Note: the PDK is modified. The flow below ran on ASAP7 with modified .lib files, in which the cells' delays, pin capacitances and power were randomly rescaled. The results are therefore not those of the original ASAP7. The other PDK files (.lef, .gds, wire RC) are unchanged.

File: src/rtl/fifo_uart_tx.sv
// UART 8N1 transmitter that drains a show-ahead byte FIFO, one pop per frame.
// Bit timing comes from an internal clock-per-bit divisor.
module fifo_uart_tx #(
  parameter int DATA_WIDTH   = 8,
  parameter int CLKS_PER_BIT = 10416
) (
  input  logic                  clk,
  input  logic                  rst,
  input  logic [DATA_WIDTH-1:0] fifo_rdata,
  input  logic                  fifo_empty,
  output logic                  fifo_pop,
  output logic                  tx,
  output logic                  tx_busy,
  output logic                  tx_done
);

  localparam int CNT_W = (CLKS_PER_BIT > 1) ? $clog2(CLKS_PER_BIT) : 1;
  localparam logic [CNT_W-1:0] CNT_MAX  = CNT_W'(CLKS_PER_BIT - 1);
  localparam logic [2:0]       BIT_LAST = 3'(DATA_WIDTH - 1);

  typedef enum logic [1:0] {
    IDLE  = 2'd0,
    START = 2'd1,
    DATA  = 2'd2,
    STOP  = 2'd3
  } state_t;

  state_t                state, state_nxt;
  logic [CNT_W-1:0]      clk_cnt, clk_cnt_nxt;
  logic [2:0]            bit_cnt, bit_cnt_nxt;
  logic [DATA_WIDTH-1:0] shift, shift_nxt;
  logic                  tx_nxt;
  logic                  done_nxt;
  logic                  bit_end;

  assign bit_end = (clk_cnt == CNT_MAX);
  assign tx_busy = (state != IDLE);

  always_comb begin
    state_nxt   = state;
    clk_cnt_nxt = clk_cnt;
    bit_cnt_nxt = bit_cnt;
    shift_nxt   = shift;
    tx_nxt      = tx;
    done_nxt    = 1'b0;
    fifo_pop    = 1'b0;
    case (state)
      IDLE: begin
        tx_nxt      = 1'b1;
        clk_cnt_nxt = '0;
        bit_cnt_nxt = '0;
        // The pop cycle is the last idle-high cycle; the start bit begins at this edge.
        if (!fifo_empty && rst) begin
          fifo_pop  = 1'b1;
          shift_nxt = fifo_rdata;
          tx_nxt    = 1'b0;
          state_nxt = START;
        end
      end
      START: begin
        if (bit_end) begin
          clk_cnt_nxt = '0;
          bit_cnt_nxt = '0;
          tx_nxt      = shift[0];
          state_nxt   = DATA;
        end else begin
          clk_cnt_nxt = clk_cnt + 1'b1;
        end
      end
      DATA: begin
        if (bit_end) begin
          clk_cnt_nxt = '0;
          if (bit_cnt == BIT_LAST) begin
            tx_nxt    = 1'b1;
            state_nxt = STOP;
          end else begin
            // Shift right so the next payload bit is always at index 1, then index 0.
            bit_cnt_nxt = bit_cnt + 1'b1;
            shift_nxt   = {1'b0, shift[DATA_WIDTH-1:1]};
            tx_nxt      = shift[1];
          end
        end else begin
          clk_cnt_nxt = clk_cnt + 1'b1;
        end
      end
      STOP: begin
        if (bit_end) begin
          clk_cnt_nxt = '0;
          done_nxt    = 1'b1;
          state_nxt   = IDLE;
        end else begin
          clk_cnt_nxt = clk_cnt + 1'b1;
        end
      end
      default: begin
        tx_nxt    = 1'b1;
        state_nxt = IDLE;
      end
    endcase
  end

  always_ff @(posedge clk) begin
    if (!rst) begin
      state   <= IDLE;
      clk_cnt <= '0;
      bit_cnt <= '0;
      shift   <= '0;
      tx      <= 1'b1;
      tx_done <= 1'b0;
    end else begin
      state   <= state_nxt;
      clk_cnt <= clk_cnt_nxt;
      bit_cnt <= bit_cnt_nxt;
      shift   <= shift_nxt;
      tx      <= tx_nxt;
      tx_done <= done_nxt;
    end
  end

endmodule

File: config.mk
export PLATFORM = asap7
export DESIGN_NAME = fifo_uart_tx
export DESIGN_NICKNAME = d
export VERILOG_FILES = /design/src/rtl/fifo_uart_tx.sv
export SDC_FILE = /design/constraint.sdc
export NUM_CORES = 1
export LEC_CHECK = 0
export BC_NLDM_LIB_FILES = /design/modified/asap7sc7p5t_AO_RVT_FF_nldm_211120.lib /design/modified/asap7sc7p5t_INVBUF_RVT_FF_nldm_220122.lib /design/modified/asap7sc7p5t_OA_RVT_FF_nldm_211120.lib /design/modified/asap7sc7p5t_SIMPLE_RVT_FF_nldm_211120.lib /design/modified/asap7sc7p5t_SEQ_RVT_FF_nldm_220123.lib
export BUFFER_PORTS_ARGS = -buffer_cell BUFx2_ASAP7_75t_R
export CAP_MARGIN = 20
export CORE_ASPECT_RATIO = 0.9
export CORE_MARGIN = 2.5
export CORE_UTILIZATION = 50
export CORNER = BC
export CTS_CLUSTER_SIZE = 12
export DETAILED_ROUTE_END_ITERATION = 12
export PLACE_DENSITY = 0.71
export REMOVE_ABC_BUFFERS = 1
export SKIP_CTS_REPAIR_TIMING = 1
export SLEW_MARGIN = 20
export SYNTH_ARGS = -nofsm -noshare
export SYNTH_HDL_FRONTEND = slang
export SYNTH_SLANG_ARGS = --single-unit
File: constraint.sdc
# times in ps, capacitances in fF
create_clock -name clk -period 320 [get_ports clk]
set_input_delay 16 -clock clk [delete_from_list [all_inputs] [get_ports clk]]
set_output_delay 16 -clock clk [all_outputs]
set_load 2 [all_outputs]
File: asap7_excerpts/config.mk
# From asap7/config.mk (excerpt)
# The design's config.mk overrides what is set with ?=.
export DONT_USE_CELLS          = *x1p*_ASAP7* *xp*_ASAP7*
export DONT_USE_CELLS          += SDF* ICG*
export PLACE_DENSITY ?= 0.60
export MIN_ROUTING_LAYER       ?= M2
export MIN_CLK_ROUTING_LAYER   ?= M4
export MAX_ROUTING_LAYER       ?= M7
File: asap7_excerpts/tech.lef
# From asap7/lef/asap7_tech_1x_201209.lef (excerpt)
LAYER M1
  TYPE ROUTING ;
  DIRECTION VERTICAL ;
  PITCH 0.036 ;
  WIDTH 0.018 ;
END M1
LAYER M2
  TYPE ROUTING ;
  DIRECTION HORIZONTAL ;
  WIDTH 0.018 ;
  PITCH 0.045 0.036 ;
END M2
LAYER M3
  TYPE ROUTING ;
  DIRECTION VERTICAL ;
  PITCH 0.036 ;
  WIDTH 0.018 ;
END M3
LAYER M4
  TYPE ROUTING ;
  DIRECTION HORIZONTAL ;
  PITCH 0.048 ;
  WIDTH 0.024 ;
END M4
LAYER M5
  TYPE ROUTING ;
  DIRECTION VERTICAL ;
  PITCH 0.048 ;
  WIDTH 0.024 ;
END M5
LAYER M6
  TYPE ROUTING ;
  DIRECTION HORIZONTAL ;
  PITCH 0.064 ;
  WIDTH 0.032 ;
END M6
LAYER M7
  TYPE ROUTING ;
  DIRECTION VERTICAL ;
  PITCH 0.064 ;
  WIDTH 0.032 ;
  TYPE ROUTING ;
  DIRECTION VERTICAL ;
END M7
# From asap7/lef/asap7sc7p5t_28_R_1x_220121a.lef (excerpt)
SITE asap7sc7p5t
  CLASS CORE ;
  SIZE 0.054 BY 0.270 ;
END asap7sc7p5t
File: asap7_excerpts/setRC.tcl
# From asap7/setRC.tcl (excerpt)
# Resistance in kohm and capacitance in fF, per um of wire. Final timing uses extracted values instead.
set_layer_rc -layer M2 -resistance 4.62311E-02 -capacitance 1.84542E-01
set_layer_rc -layer M3 -resistance 3.63251E-02 -capacitance 1.53955E-01
set_layer_rc -layer M4 -resistance 2.03083E-02 -capacitance 1.89434E-01
set_layer_rc -layer M5 -resistance 1.93005E-02 -capacitance 1.71593E-01
set_layer_rc -layer M6 -resistance 1.18619E-02 -capacitance 1.76146E-01
set_layer_rc -layer M7 -resistance 1.25311E-02 -capacitance 1.47030E-01
set_wire_rc -signal -resistance 3.23151E-02 -capacitance 1.73323E-01
set_wire_rc -clock -resistance 5.13971E-02 -capacitance 1.44549E-01
File: asap7_excerpts/modified/cells.lib
/* modified .lib (not the original values) */
/* Excerpt of the modified library that the flow read. It holds, for a selection of cell families,
   the type with the most instances after synthesis (run 1). It also covers part of the worst setup
   path after layout (run 1). Some of that path's arcs have their delay table, with only the index
   points near the path's slews and loads. The other tables are samples, cut to their first index
   points. Units and nominal conditions, the same in each file, are given once. Everything else is
   left out. */
/* /design/modified/asap7sc7p5t_AO_RVT_FF_nldm_211120.lib (modified) */
library (asap7sc7p5t_AO_RVT_FF_nldm_211120) {
  delay_model : table_lookup;
  capacitive_load_unit (1,ff);
  leakage_power_unit : "1pW";
  time_unit : "1ps";
  voltage_unit : "1V";
  input_threshold_pct_fall : 50;
  input_threshold_pct_rise : 50;
  nom_voltage : 0.77;
  output_threshold_pct_fall : 50;
  output_threshold_pct_rise : 50;
  slew_lower_threshold_pct_fall : 10;
  slew_lower_threshold_pct_rise : 10;
  slew_upper_threshold_pct_fall : 90;
  slew_upper_threshold_pct_rise : 90;
  lu_table_template (delay_template_7x7_x1) {
    variable_1 : input_net_transition;
    variable_2 : total_output_net_capacitance;
  }
  cell (AO21x1_ASAP7_75t_R) {
    area : 0.08748;
    leakage_power () {
      value : 70.533;
    }
    pin (Y) {
      direction : output;
      function : "(A1 * A2) + (B)";
      max_capacitance : 46.08;
      timing () {
        related_pin : "A1";
        timing_sense : positive_unate;
        timing_type : combinational;
        cell_rise (delay_template_7x7_x1) {
          index_1 ("5, 10, 20");
          index_2 ("0.72, 1.44");
          values ( \
            "13.2899, 15.7416", \
            "14.2362, 16.6919", \
            "15.803, 18.3036" \
          );
        }
      }
    }
    pin (A1) {
      direction : input;
      capacitance : 0.675809;
    }
    pin (A2) {
      direction : input;
      capacitance : 0.691249;
    }
    pin (B) {
      direction : input;
      capacitance : 0.691565;
    }
  }
}
/* /design/modified/asap7sc7p5t_INVBUF_RVT_FF_nldm_220122.lib (modified) */
library (asap7sc7p5t_INVBUF_RVT_FF_nldm_211120) {
  lu_table_template (delay_template_7x7_x1) {
    variable_1 : input_net_transition;
    variable_2 : total_output_net_capacitance;
  }
  cell (BUFx2_ASAP7_75t_R) {
    area : 0.0729;
    leakage_power () {
      value : 70.4527;
    }
    pin (Y) {
      direction : output;
      function : "A";
      max_capacitance : 92.16;
      timing () {
        related_pin : "A";
        timing_sense : positive_unate;
        timing_type : combinational;
        cell_rise (delay_template_7x7_x1) {
          index_1 ("5, 10, 20");
          index_2 ("1.44, 2.88, 5.76");
          values ( \
            "17.0679, 20.1439, 25.5984", \
            "19.1188, 22.1869, 27.6447", \
            "22.7532, 25.8023, 31.2462" \
          );
        }
      }
    }
    pin (A) {
      direction : input;
      capacitance : 0.588583;
    }
  }
  cell (INVx1_ASAP7_75t_R) {
    area : 0.04374;
    leakage_power () {
      value : 20.5482;
    }
    pin (Y) {
      direction : output;
      function : "!A";
      max_capacitance : 46.08;
      timing () {
        related_pin : "A";
        timing_sense : negative_unate;
        timing_type : combinational;
        cell_rise (delay_template_7x7_x1) {
          index_1 ("5, 10");
          index_2 ("0.72, 1.44, 2.88");
          values ( \
            "5.66287, 7.81609, 12.0325", \
            "7.27438, 9.64965, 13.847" \
          );
        }
      }
    }
    pin (A) {
      direction : input;
      capacitance : 0.683716;
    }
  }
}
/* /design/modified/asap7sc7p5t_OA_RVT_FF_nldm_211120.lib (modified) */
library (asap7sc7p5t_OA_RVT_FF_nldm_211120) {
  lu_table_template (delay_template_7x7_x1) {
    variable_1 : input_net_transition;
    variable_2 : total_output_net_capacitance;
  }
  cell (OA211x2_ASAP7_75t_R) {
    area : 0.11664;
    leakage_power () {
      value : 71.4155;
    }
    pin (Y) {
      direction : output;
      function : "(A1 * B * C) + (A2 * B * C)";
      max_capacitance : 92.16;
      timing () {
        related_pin : "A2";
        timing_sense : positive_unate;
        timing_type : combinational;
        cell_rise (delay_template_7x7_x1) {
          index_1 ("40, 80, 160");
          index_2 ("1.44, 2.88");
          values ( \
            "27.383, 30.3253", \
            "32.9481, 35.9269", \
            "39.8481, 42.9702" \
          );
        }
      }
    }
    pin (A1) {
      direction : input;
      capacitance : 0.551989;
    }
    pin (A2) {
      direction : input;
      capacitance : 0.581827;
    }
    pin (B) {
      direction : input;
      capacitance : 0.445757;
    }
    pin (C) {
      direction : input;
      capacitance : 0.456206;
    }
  }
  cell (OA21x2_ASAP7_75t_R) {
    area : 0.10206;
    pin (Y) {
      direction : output;
      function : "(A1 * B) + (A2 * B)";
      max_capacitance : 92.16;
      timing () {
        related_pin : "A2";
        timing_sense : positive_unate;
        timing_type : combinational;
        cell_fall (delay_template_7x7_x1) {
          index_1 ("40, 80, 160");
          index_2 ("5.76, 11.52");
          values ( \
            "33.0634, 40.4703", \
            "40.0921, 47.5488", \
            "50.1448, 57.7609" \
          );
        }
      }
    }
    pin (A1) {
      direction : input;
      capacitance : 0.630724;
    }
    pin (A2) {
      direction : input;
      capacitance : 0.66146;
    }
    pin (B) {
      direction : input;
      capacitance : 0.649047;
    }
  }
}
/* /design/modified/asap7sc7p5t_SIMPLE_RVT_FF_nldm_211120.lib (modified) */
library (asap7sc7p5t_SIMPLE_RVT_FF_nldm_250407) {
  lu_table_template (delay_template_7x7) {
    variable_1 : input_net_transition;
    variable_2 : total_output_net_capacitance;
  }
  power_lut_template (power_template_7x7) {
    variable_1 : input_transition_time;
    variable_2 : total_output_net_capacitance;
  }
  cell (AND3x1_ASAP7_75t_R) {
    area : 0.08748;
    cell_leakage_power : 35.4653;
    leakage_power () {
      value : 35.4653;
    }
    pin (Y) {
      direction : output;
      function : "(A * B * C)";
      max_capacitance : 46.08;
      timing () {
        related_pin : "A";
        timing_sense : positive_unate;
        timing_type : combinational;
        cell_rise (delay_template_7x7) {
          index_1 ("5, 10");
          index_2 ("0.72, 1.44");
          values ( \
            "21.8068, 25.3509", \
            "23.5453, 27.0697" \
          );
        }
      }
      internal_power () {
        related_pin : "C";
        rise_power (power_template_7x7) {
          index_1 ("5, 10");
          index_2 ("0.72, 1.44, 2.88");
          values ( \
            "0.401959, 0.412874, 0.426047", \
            "0.390106, 0.400904, 0.414118" \
          );
        }
      }
    }
    pin (A) {
      direction : input;
      capacitance : 0.607589;
    }
    pin (B) {
      direction : input;
      capacitance : 0.569576;
    }
    pin (C) {
      direction : input;
      capacitance : 0.600238;
    }
  }
  cell (MAJx2_ASAP7_75t_R) {
    area : 0.13122;
    cell_leakage_power : 93.9919;
    leakage_power () {
      value : 93.9919;
    }
    pin (Y) {
      direction : output;
      function : "(A * B) + (A * C) + (B * C)";
      max_capacitance : 92.16;
      timing () {
        related_pin : "A";
        timing_sense : positive_unate;
        timing_type : combinational;
        cell_rise (delay_template_7x7) {
          index_1 ("5, 10, 20");
          index_2 ("1.44, 2.88");
          values ( \
            "17.2482, 19.9167", \
            "18.7472, 21.4116", \
            "21.7126, 24.3691" \
          );
        }
      }
    }
    pin (A) {
      direction : input;
      capacitance : 0.607282;
    }
    pin (B) {
      direction : input;
      capacitance : 1.15064;
    }
    pin (C) {
      direction : input;
      capacitance : 0.990895;
    }
  }
  cell (NAND2x1_ASAP7_75t_R) {
    area : 0.08748;
    cell_leakage_power : 86.8971;
    leakage_power () {
      value : 86.8971;
    }
    pin (Y) {
      direction : output;
      function : "(!A) + (!B)";
      max_capacitance : 46.08;
      timing () {
        related_pin : "A";
        timing_sense : negative_unate;
        timing_type : combinational;
        cell_rise (delay_template_7x7) {
          index_1 ("5, 10, 20");
          index_2 ("0.72, 1.44");
          values ( \
            "8.60798, 10.8305", \
            "10.4273, 12.6631", \
            "13.6467, 16.3069" \
          );
        }
      }
    }
    pin (A) {
      direction : input;
      capacitance : 0.809235;
    }
    pin (B) {
      direction : input;
      capacitance : 0.810412;
    }
  }
  cell (NOR2x1_ASAP7_75t_R) {
    area : 0.08748;
    pin (Y) {
      direction : output;
      function : "(!A * !B)";
      max_capacitance : 46.08;
      timing () {
        related_pin : "A";
        timing_sense : negative_unate;
        timing_type : combinational;
        cell_rise (delay_template_7x7) {
          index_1 ("10, 20, 40");
          index_2 ("2.88, 5.76");
          values ( \
            "20.1864, 31.0095", \
            "23.6689, 34.5932", \
            "28.7737, 41.2114" \
          );
        }
      }
    }
    pin (A) {
      direction : input;
      capacitance : 0.827974;
    }
    pin (B) {
      direction : input;
      capacitance : 0.839184;
    }
  }
  cell (NOR2x2_ASAP7_75t_R) {
    area : 0.1458;
    cell_leakage_power : 95.4182;
    leakage_power () {
      value : 95.4182;
    }
    pin (Y) {
      direction : output;
      function : "(!A * !B)";
      max_capacitance : 92.16;
    }
    pin (A) {
      direction : input;
      capacitance : 1.60232;
    }
    pin (B) {
      direction : input;
      capacitance : 1.6922;
    }
  }
  cell (OR3x1_ASAP7_75t_R) {
    area : 0.08748;
    cell_leakage_power : 78.6312;
    leakage_power () {
      value : 78.6312;
    }
    pin (Y) {
      direction : output;
      function : "(A) + (B) + (C)";
      max_capacitance : 46.08;
      internal_power () {
        related_pin : "C";
        rise_power (power_template_7x7) {
          index_1 ("5, 10, 20");
          index_2 ("0.72, 1.44");
          values ( \
            "0.333884, 0.34481", \
            "0.325572, 0.33426", \
            "0.317775, 0.325544" \
          );
        }
      }
    }
    pin (A) {
      direction : input;
      capacitance : 0.483734;
    }
    pin (B) {
      direction : input;
      capacitance : 0.453758;
    }
    pin (C) {
      direction : input;
      capacitance : 0.478238;
    }
  }
  cell (OR4x1_ASAP7_75t_R) {
    area : 0.10206;
    pin (Y) {
      direction : output;
      function : "(A) + (B) + (C) + (D)";
      max_capacitance : 46.08;
      timing () {
        related_pin : "A";
        timing_sense : positive_unate;
        timing_type : combinational;
        cell_fall (delay_template_7x7) {
          index_1 ("20, 40");
          index_2 ("1.44, 2.88");
          values ( \
            "46.1593, 53.8104", \
            "54.2741, 62.0627" \
          );
        }
      }
    }
    pin (A) {
      direction : input;
      capacitance : 0.486128;
    }
    pin (B) {
      direction : input;
      capacitance : 0.454097;
    }
    pin (C) {
      direction : input;
      capacitance : 0.453127;
    }
    pin (D) {
      direction : input;
      capacitance : 0.466528;
    }
  }
  cell (OR5x1_ASAP7_75t_R) {
    area : 0.11664;
    pin (Y) {
      direction : output;
      function : "(A) + (B) + (C) + (D) + (E)";
      max_capacitance : 46.08;
      timing () {
        related_pin : "E";
        timing_sense : positive_unate;
        timing_type : combinational;
        cell_fall (delay_template_7x7) {
          index_1 ("20, 40");
          index_2 ("2.88, 5.76");
          values ( \
            "68.661, 82.4863", \
            "72.5694, 86.4462" \
          );
        }
      }
    }
    pin (A) {
      direction : input;
      capacitance : 0.419832;
    }
    pin (B) {
      direction : input;
      capacitance : 0.386634;
    }
    pin (C) {
      direction : input;
      capacitance : 0.385151;
    }
    pin (D) {
      direction : input;
      capacitance : 0.385451;
    }
    pin (E) {
      direction : input;
      capacitance : 0.41562;
    }
  }
  cell (XNOR2x2_ASAP7_75t_R) {
    area : 0.16038;
    cell_leakage_power : 126.579;
    leakage_power () {
      value : 126.579;
    }
    pin (Y) {
      direction : output;
      function : "(A * B) + (!A * !B)";
      max_capacitance : 92.16;
      timing () {
        related_pin : "A";
        timing_sense : non_unate;
        timing_type : combinational;
        cell_rise (delay_template_7x7) {
          index_1 ("5, 10");
          index_2 ("1.44, 2.88, 5.76");
          values ( \
            "20.3206, 22.5426, 26.532", \
            "21.4529, 23.6802, 27.6656" \
          );
        }
      }
    }
    pin (A) {
      direction : input;
      capacitance : 0.779213;
    }
    pin (B) {
      direction : input;
      capacitance : 0.730325;
    }
  }
}
/* /design/modified/asap7sc7p5t_SEQ_RVT_FF_nldm_220123.lib (modified) */
library (asap7sc7p5t_SEQ_RVT_FF_nldm_220123) {
  lu_table_template (delay_template_7x7) {
    variable_1 : input_net_transition;
    variable_2 : total_output_net_capacitance;
  }
  power_lut_template (passive_power_template_7x1) {
    variable_1 : input_transition_time;
  }
  cell (DFFHQNx1_ASAP7_75t_R) {
    area : 0.2916;
    leakage_power () {
      value : 179.331;
    }
    pin (QN) {
      direction : output;
      function : "IQN";
      max_capacitance : 46.08;
      timing () {
        related_pin : "CLK";
        timing_sense : non_unate;
        timing_type : rising_edge;
        cell_fall (delay_template_7x7) {
          index_1 ("20, 40");
          index_2 ("2.88, 5.76");
          values ( \
            "40.7664, 48.6535", \
            "44.2551, 52.142" \
          );
        }
      }
    }
    pin (CLK) {
      direction : input;
      capacitance : 0.428048;
      internal_power () {
        when : "(!D * !QN)";
        fall_power (passive_power_template_7x1) {
          index_1 ("5, 10");
          values ( \
            "1.1533, 1.14399" \
          );
        }
      }
    }
    pin (D) {
      direction : input;
      capacitance : 0.509507;
    }
    ff (IQN,IQNN) {
      clocked_on : "CLK";
      next_state : "!D";
    }
  }
}
# results with the modified .lib
## The excerpt's cells in the synthesized netlist (run 1)

Instances and area:

| library cell | count | area of all instances (um^2) |
|---|---|---|
| DFFHQNx1 | 29 | 8.456 |
| INVx1 | 23 | 1.006 |
| AND3x1 | 22 | 1.925 |
| OR3x1 | 16 | 1.400 |
| NAND2x1 | 13 | 1.137 |
| OA211x2 | 10 | 1.166 |
| AO21x1 | 10 | 0.875 |
| BUFx2 | 8 | 0.583 |
| OA21x2 | 4 | 0.408 |
| OR4x1 | 4 | 0.408 |
| OR5x1 | 3 | 0.350 |
| XNOR2x2 | 1 | 0.160 |
| NOR2x2 | 1 | 0.146 |
| MAJx2 | 1 | 0.131 |
| NOR2x1 | 1 | 0.087 |
| other types (12) | 26 | 2.829 |
| all cells | 172 | 21.068 |

## Slew, load and delay along the final worst setup path (run 1)

Loads are pin plus wire capacitance. Wire resistance can move a delay away from a plain table lookup.

| launch | value |
|---|---|
| path type | reg2reg |
| launch clock arrival | 48.7 ps |

Arc by arc:

| library cell | arc | edges | wire delay to the input (ps) | slew at the input (ps) | fanout | load capacitance (fF) | arc delay (ps) | arrival at the output (ps) |
|---|---|---|---|---|---|---|---|---|
| DFFHQNx1 | CLK->QN | rise->fall | 0.0 | 25.5 | 6 | 4.62 | 46.3 | 95.0 |
| OR4x1 | A->Y | fall->fall | 0.4 | 31.0 | 3 | 2.07 | 53.9 | 149.3 |
| OR5x1 | E->Y | fall->fall | 0.1 | 28.5 | 4 | 3.79 | 74.4 | 223.9 |
| OA21x2 | A2->Y | fall->fall | 0.4 | 46.1 | 9 | 6.27 | 34.4 | 258.7 |
| NOR2x1 | A->Y | fall->rise | 0.8 | 22.0 | 7 | 5.47 | 33.9 | 293.4 |
| OA211x2 | A2->Y | rise->rise | 0.7 | 60.1 | 1 | 0.66 | 28.6 | 322.6 |

| at the end point | value |
|---|---|
| arrival | 322.7 ps |
| required time | 361.8 ps |
| setup slack | 39.2 ps |

# results with the modified .lib
==> results.yml, run 1 <==
min_path:
  min_delay_path_depth: 2
  min-delay-path-class: "in2reg"
clock_network:
  clock_latency_ps: 49
  root_buffer_selected_by_cts: "BUFx2_ASAP7_75t_R"
  cts.clk_slew.worst_paths_ps: 26
  cts_max_level: 2
  cts.path.max_buffers: 2
  tritoncts: "done"
  cts_made_buffers: 5
  clock-sinks: 29
timing:
  period_share_pct: 87.8
  final-setup-viol-count: 0
  tns_ps: 0
  slew_viol_final: 0
  hold_viol: 0
  timing_worst_slew_pin_value_ps: 78.8
  period_minus_slack_ps: 281
  slew_headroom_pct: 75.4
  max_freq_mhz: 3560
  fin_skew_ps: 3.65
  rsz0062_at_grt: "false"
worst_setup_path:
  worst_path_cell_with_the_longest_stage_delay: "OR5x1_ASAP7_75t_R"
  crit_path_max_fanout: 9
  timing.rr.start: "clk_cnt[0]"
  arrival_ps: 323
  crit_type: "reg2reg"
  reg2regPathDepth: 5
  worst_path_largest_cell_delay_ps: 74
  r2r_setup_slack_ps: 39
  startpoint_type: "register"
  critical_path.cell_chain: "OR4x1 -> OR5x1 -> OA21x2 -> NOR2x1 -> OA211x2"
  worstPathBufferInverterCount: 0
  critical_path.endpoint_type: "register"
  worstPathRequired_ps: 362
  endpoint: "shift[2]"
  rr_endpoint: "shift[2]"
  critical_path.startpoint: "clk_cnt[0]"
  cpLargestDelayFamily: "simple AND/OR/NAND/NOR gates"
  path_depth: 5
place:
  gp_routability_congestion: 0.522
  detailed_place.area_um2: 22.8
  placement.io_buffers: 14
  dpl.hpwl_um: 269
die:
  row_count: 22
  fp.dieArea_um2: 132
  die_w_um: 11.8
  pin_count: 15
  die-height_um: 11.2
  core-area_um2: 40.4
  start_util_pct: 52.1
routing:
  route.detailed.wl_per_inst_um: 1.61
  drt-vias-per-instance: 6.70
  drc: 0
  routed-via-count: 1548
  iter_0_drt_violations: 100
  firstDrtPassIters: 4
  drtAntennaViolNets: 0
  postRouteWirelength_um: 372
global_route:
  vias_in_the_first_global_route: 1524
  grt_start_max_net_pins: 21
  track_usage_pct: 3.61
  gr-total-overflow: 0
  wire_length_of_the_first_global_routing_pass_um: 626
yosys:
  synth_largest_type_area_fraction_pct: 40.1
  post-synth-top-count-cell: "DFFHQNx1_ASAP7_75t_R"
  yosys_top_cell_by_area: "DFFHQNx1_ASAP7_75t_R"
  synth.yosys.warnings: 1
  postSynthCellCount: 172
  postSynthAreaPerCell_um2: 0.122
  ys_dominant_reg_cell: "DFFHQNx1_ASAP7_75t_R"
  synth_common_cells: "DFFHQNx1_ASAP7_75t_R, INVx1_ASAP7_75t_R, AND3x1_ASAP7_75t_R, OR3x1_ASAP7_75t_R, NAND2x1_ASAP7_75t_R"
  ys_seq_elements: 29
  post_synth_instance_area_um2: 21.1
  fraction_of_synthesis_flops_using_an_asynchronous_set_or_reset_pin_pct: 0
  sequential_cell_area_fraction_in_the_yosys_report_pct: 40.1
  synth_area_leaders: "DFFHQNx1_ASAP7_75t_R, AND3x1_ASAP7_75t_R, OR3x1_ASAP7_75t_R, OA211x2_ASAP7_75t_R, NAND2x1_ASAP7_75t_R"
  synth_cell_types: 27
finish:
  layout-area-overhead-vs-synth_pct: 11.1
  numnets_final: 197
  count_of_fill_cells_added_during_filler_insertion: 229
  finalInstanceArea_um2: 23.4
  insertedDiodeCount: 0
  post_route_cells_drive_above_1_share_pct: 29.4
power:
  cellPowerDensity_nw_per_um2: 14400
  total_leakage_power_nw: 12.8
  vdd_ir_drop_max_mv: 3.45
run_status:
  status: "completed"
run:
  cap_violations: 0
power breakdown:
group | internal [mW] | leakage [nW] | switching [mW]
logic | 0.0166 | 6.92 | 0.0120
clock network | 0.0419 | 0.252 | 0.0444
registers | 0.221 | 5.63 | 0.00164
state kept, by name (all words and copies together) (netlist names):
register  flops
shift         8
tx_done       1
tx            1
state         2
bit_cnt       3
clk_cnt      14
worst reg2reg max path, delay by kind of cell, from the launching register on:
family / cells / stage delay, ps
flip-flops: 1 / 46
AO/OA/AOI/OAI: 2 / 64
AND/OR/NAND/NOR: 3 / 164
worst min-delay path by stage:
stage                        from           to  slack, ps
global placement      clk_cnt[13]  clk_cnt[13]         37
finish                        rst   bit_cnt[1]          7
global route                  rst   bit_cnt[1]          7
floorplan                     rst   bit_cnt[1]         17
CTS                 fifo_rdata[7]     shift[7]        0.1
detailed placement    clk_cnt[13]  clk_cnt[13]         37
layout by cell type (no fill, tap or decap):
master,netlist,final
BUFx2_ASAP7_75t_R,8,21
NAND2x1_ASAP7_75t_R,13,13
AND2x2_ASAP7_75t_R,7,7
AND3x1_ASAP7_75t_R,22,22
OR5x1_ASAP7_75t_R,3,3
OR4x1_ASAP7_75t_R,4,4
INVx2_ASAP7_75t_R,0,2
AO21x1_ASAP7_75t_R,10,10
MAJx2_ASAP7_75t_R,1,1
NOR2x1_ASAP7_75t_R,1,1
OR2x2_ASAP7_75t_R,4,4
OA22x2_ASAP7_75t_R,1,1
AOI211x1_ASAP7_75t_R,1,1
OR3x1_ASAP7_75t_R,16,16
AO33x2_ASAP7_75t_R,1,1
AND5x1_ASAP7_75t_R,1,1
OA21x2_ASAP7_75t_R,4,4
AO22x1_ASAP7_75t_R,1,1
INVx1_ASAP7_75t_R,23,23
BUFx3_ASAP7_75t_R,1,1
AND4x1_ASAP7_75t_R,2,2
XOR2x2_ASAP7_75t_R,1,1
OA211x2_ASAP7_75t_R,10,10
OAI21x1_ASAP7_75t_R,4,4
NOR2x2_ASAP7_75t_R,1,1
XNOR2x2_ASAP7_75t_R,1,1
DFFHQNx1_ASAP7_75t_R,29,29
AOI21x1_ASAP7_75t_R,2,2
routing by layer:
layer,GRT usage [%],routed length (um),vias to the layer above
M7,0,0,-
M6,0,0,0
M4,1.94,33,18
M2,7.12,137,828
M5,1.53,20,0
M1,-,-,624
M3,7.05,182,78
layout make-up:
cell class	count	area [um^2]	share of cell area, %
sequential	29	8.46	36.1
timing repair buffer	16	1.18	5.04
clock inverter	2	0.117	0.498
multi-input combinational	111	10.9	46.7
inverter	23	1.01	4.30
clock buffer	6	0.437	1.87
tap	44	1.28	5.48
cells by family (layout without fill, tap and decap cells):
group	Yosys count	count (layout)	synth area share, %
DFF	29	29	40.1
buffers and inverters	32	47	7.96
and+or+nand+nor	74	74	32.0
adders and majority gates	1	1	0.623
xor gates and xnor gates	2	2	1.52
AOI/OAI and AO/OA	34	34	17.8
metrics by stage:
| step | total power, mW | worst slack (ps) | utilization (%) | hold WS (ps) | std cells |
|---|---|---|---|---|---|
| floorplan | 0.250 | 49.5 | - | 17.1 | 163 |
| global placement | 0.259 | 41.5 | 56.4 | 36.9 | 222 |
| detailed placement | 0.259 | 38.6 | 56.4 | 37.3 | 222 |
| CTS | 0.338 | 40.5 | 57.8 | 0.148 | 230 |
| global route | 0.344 | 31.4 | 57.9 | 6.51 | 231 |
| finish | 0.337 | 39.2 | 57.9 | 7.38 | 231 |
(Power assumes the default switching activity.)
==> run 2, diff against run 1 <==
==> constraint.sdc (replaced) <==
# times in ps, capacitances in fF
create_clock -name clk -period 360 [get_ports clk]
set_input_delay 18 -clock clk [delete_from_list [all_inputs] [get_ports clk]]
set_output_delay 18 -clock clk [all_outputs]
set_load 2 [all_outputs]
# results with the modified .lib
==> results.yml, run 2 (synthesis results as in run 1) <==
run_status:
  status: "completed"
worst_setup_path:
  crit_type: "reg2reg"
  worstPathBufferInverterCount: 0
  critical_path.cell_chain: "OR4x1 -> OR5x1 -> NOR2x2 -> AND5x1 -> OA21x2"
  worstPathRequired_ps: 403
  worst_path_largest_cell_delay_ps: 74
  crit_path_max_fanout: 9
  worst_path_cell_with_the_longest_stage_delay: "OR5x1_ASAP7_75t_R"
  critical_path.endpoint_type: "register"
  cpLargestDelayFamily: "simple AND/OR/NAND/NOR gates"
  startpoint_type: "register"
  arrival_ps: 323
die:
  start_util_pct: 52.1
  fp.dieArea_um2: 132
  die_w_um: 11.8
  core-area_um2: 40.4
  die-height_um: 11.2
  pin_count: 15
  row_count: 22
finish:
  top_regs: "clk_cnt: 14 flops, shift: 8 flops, bit_cnt: 3 flops"
  layout_commonest_cell: "DFFHQNx1_ASAP7_75t_R"
  count_of_fill_cells_added_during_filler_insertion: 228
  largest_reg_flops: 14
  finish.utilization_pct: 57.5
  insertedDiodeCount: 0
  finalInstanceArea_um2: 23.3
  mostFrequentLayoutCells: "DFFHQNx1_ASAP7_75t_R, INVx1_ASAP7_75t_R, AND3x1_ASAP7_75t_R"
  register_containing_the_most_flip_flops_in_the_final_layout: "clk_cnt"
  final_cells: 229
  numnets_final: 195
  layout-area-overhead-vs-synth_pct: 10.4
  post_route_cells_drive_above_1_share_pct: 28.6
global_route:
  globalRoute.busiestLayer: "M2"
  wire_length_of_the_first_global_routing_pass_um: 630
  track_usage_pct: 3.61
  vias_in_the_first_global_route: 1445
  global_route.usage.m3_pct: 6.80
  gr-total-overflow: 0
  m4_usage_grt_pct: 1.66
  grt_start_max_net_pins: 21
  gr-usage-m2_pct: 7.76
routing:
  iter_0_drt_violations: 77
  m4_length_um: 28
  drtAntennaViolNets: 0
  route.layer.m2.wl_um: 147
  postRouteWirelength_um: 368
  route.detailed.wl_per_inst_um: 1.61
  m3_wirelength_um: 177
  drc: 0
  firstDrtPassIters: 2
  routed-via-count: 1508
  drt-vias-per-instance: 6.59
clock_network:
  clock-sinks: 29
  root_buffer_selected_by_cts: "BUFx2_ASAP7_75t_R"
  cts.clk_slew.worst_paths_ps: 26
  tritoncts: "done"
  cts_made_buffers: 5
  cts_max_level: 2
  clock_latency_ps: 49
  cts.path.max_buffers: 2
place:
  placement.io_buffers: 14
  dpl.hpwl_um: 267
  gp_routability_congestion: 0.524
  detailed_place.area_um2: 22.7
  post-place-cells: 221
timing:
  tns_ps: 0
  slew_headroom_pct: 74.9
  slew_viol_final: 0
  rsz0062_at_grt: "false"
  holdWs_ps: 3.75
  final-setup-viol-count: 0
  hold_viol: 0
  period_share_pct: 77.6
  period_minus_slack_ps: 279
  max_freq_mhz: 3580
  timing_worst_slew_pin_value_ps: 80.4
  fin_skew_ps: 4.53
power:
  vdd_ir_drop_max_mv: 3.13
  swShare_pct: 17.7
  power_frac_comb_pct: 7.8
  internal_power_mw: 0.244
  cellPowerDensity_nw_per_um2: 12800
  total_leakage_power_nw: 12.7
  power.clock.fraction_pct: 25.1
  p_seq_share_pct: 67.1
  net_switching_mw: 0.0525
min_path:
  min-delay-path-class: "in2reg"
run:
  cap_violations: 0
[run 2: metal layers]
layer / vias to the layer above / part of all wire [%]
M7: - / 0
M6: 0 / 0
M5: 0 / 4.1
M4: 18 / 7.6
M3: 77 / 48
M2: 793 / 40
M1: 620 / -
[run 2: power groups by stage]
stage,Sequential [mW],Clock [mW],Combinational [mW]
after floorplan,0.207,0,0.0158
after global placement,0.207,0,0.0228
after detailed placement,0.207,0,0.0231
after CTS,0.199,0.0753,0.0232
after global routing,0.200,0.0793,0.0242
final,0.199,0.0744,0.0232
[run 2: tightest hold or removal path: stages]
cell                delay (ps)
BUFx2_ASAP7_75t_R           14
AO22x1_ASAP7_75t_R          16
OA21x2_ASAP7_75t_R          16
[run 2: worst paths after layout]
path | startpoint | end | slack [ps] | cells past startpoint
worst max-delay path | clk_cnt[0] | bit_cnt[1] | 81 | 5
worst min-delay path | fifo_rdata[7] | shift[7] | 4 | 3
worst max register to register | clk_cnt[0] | bit_cnt[1] | 81 | 5
worst min register to register | clk_cnt[13] | clk_cnt[13] | 38 | 1
[run 2: stage by stage]
step / setup WS (ps) / power (mW)
after floorplan: 89.5 / 0.222
after global placement: 81.4 / 0.230
after detailed placement: 78.0 / 0.230
after CTS: 80.8 / 0.298
after global routing: 71.7 / 0.303
final: 80.6 / 0.297
[run 2: final cells by class]
| type | count | area, um^2 | area share [%] |
|---|---|---|---|
| Clock inverter | 3 | 0.190 | 0.815 |
| Timing Repair Buffer | 14 | 1.02 | 4.39 |
| Multi-Input combinational cell | 111 | 10.9 | 47.0 |
| Clock buffer | 5 | 0.365 | 1.57 |
| Sequential cell | 29 | 8.46 | 36.4 |
| Tap cell | 44 | 1.28 | 5.52 |
| Inverter | 23 | 1.01 | 4.33 |
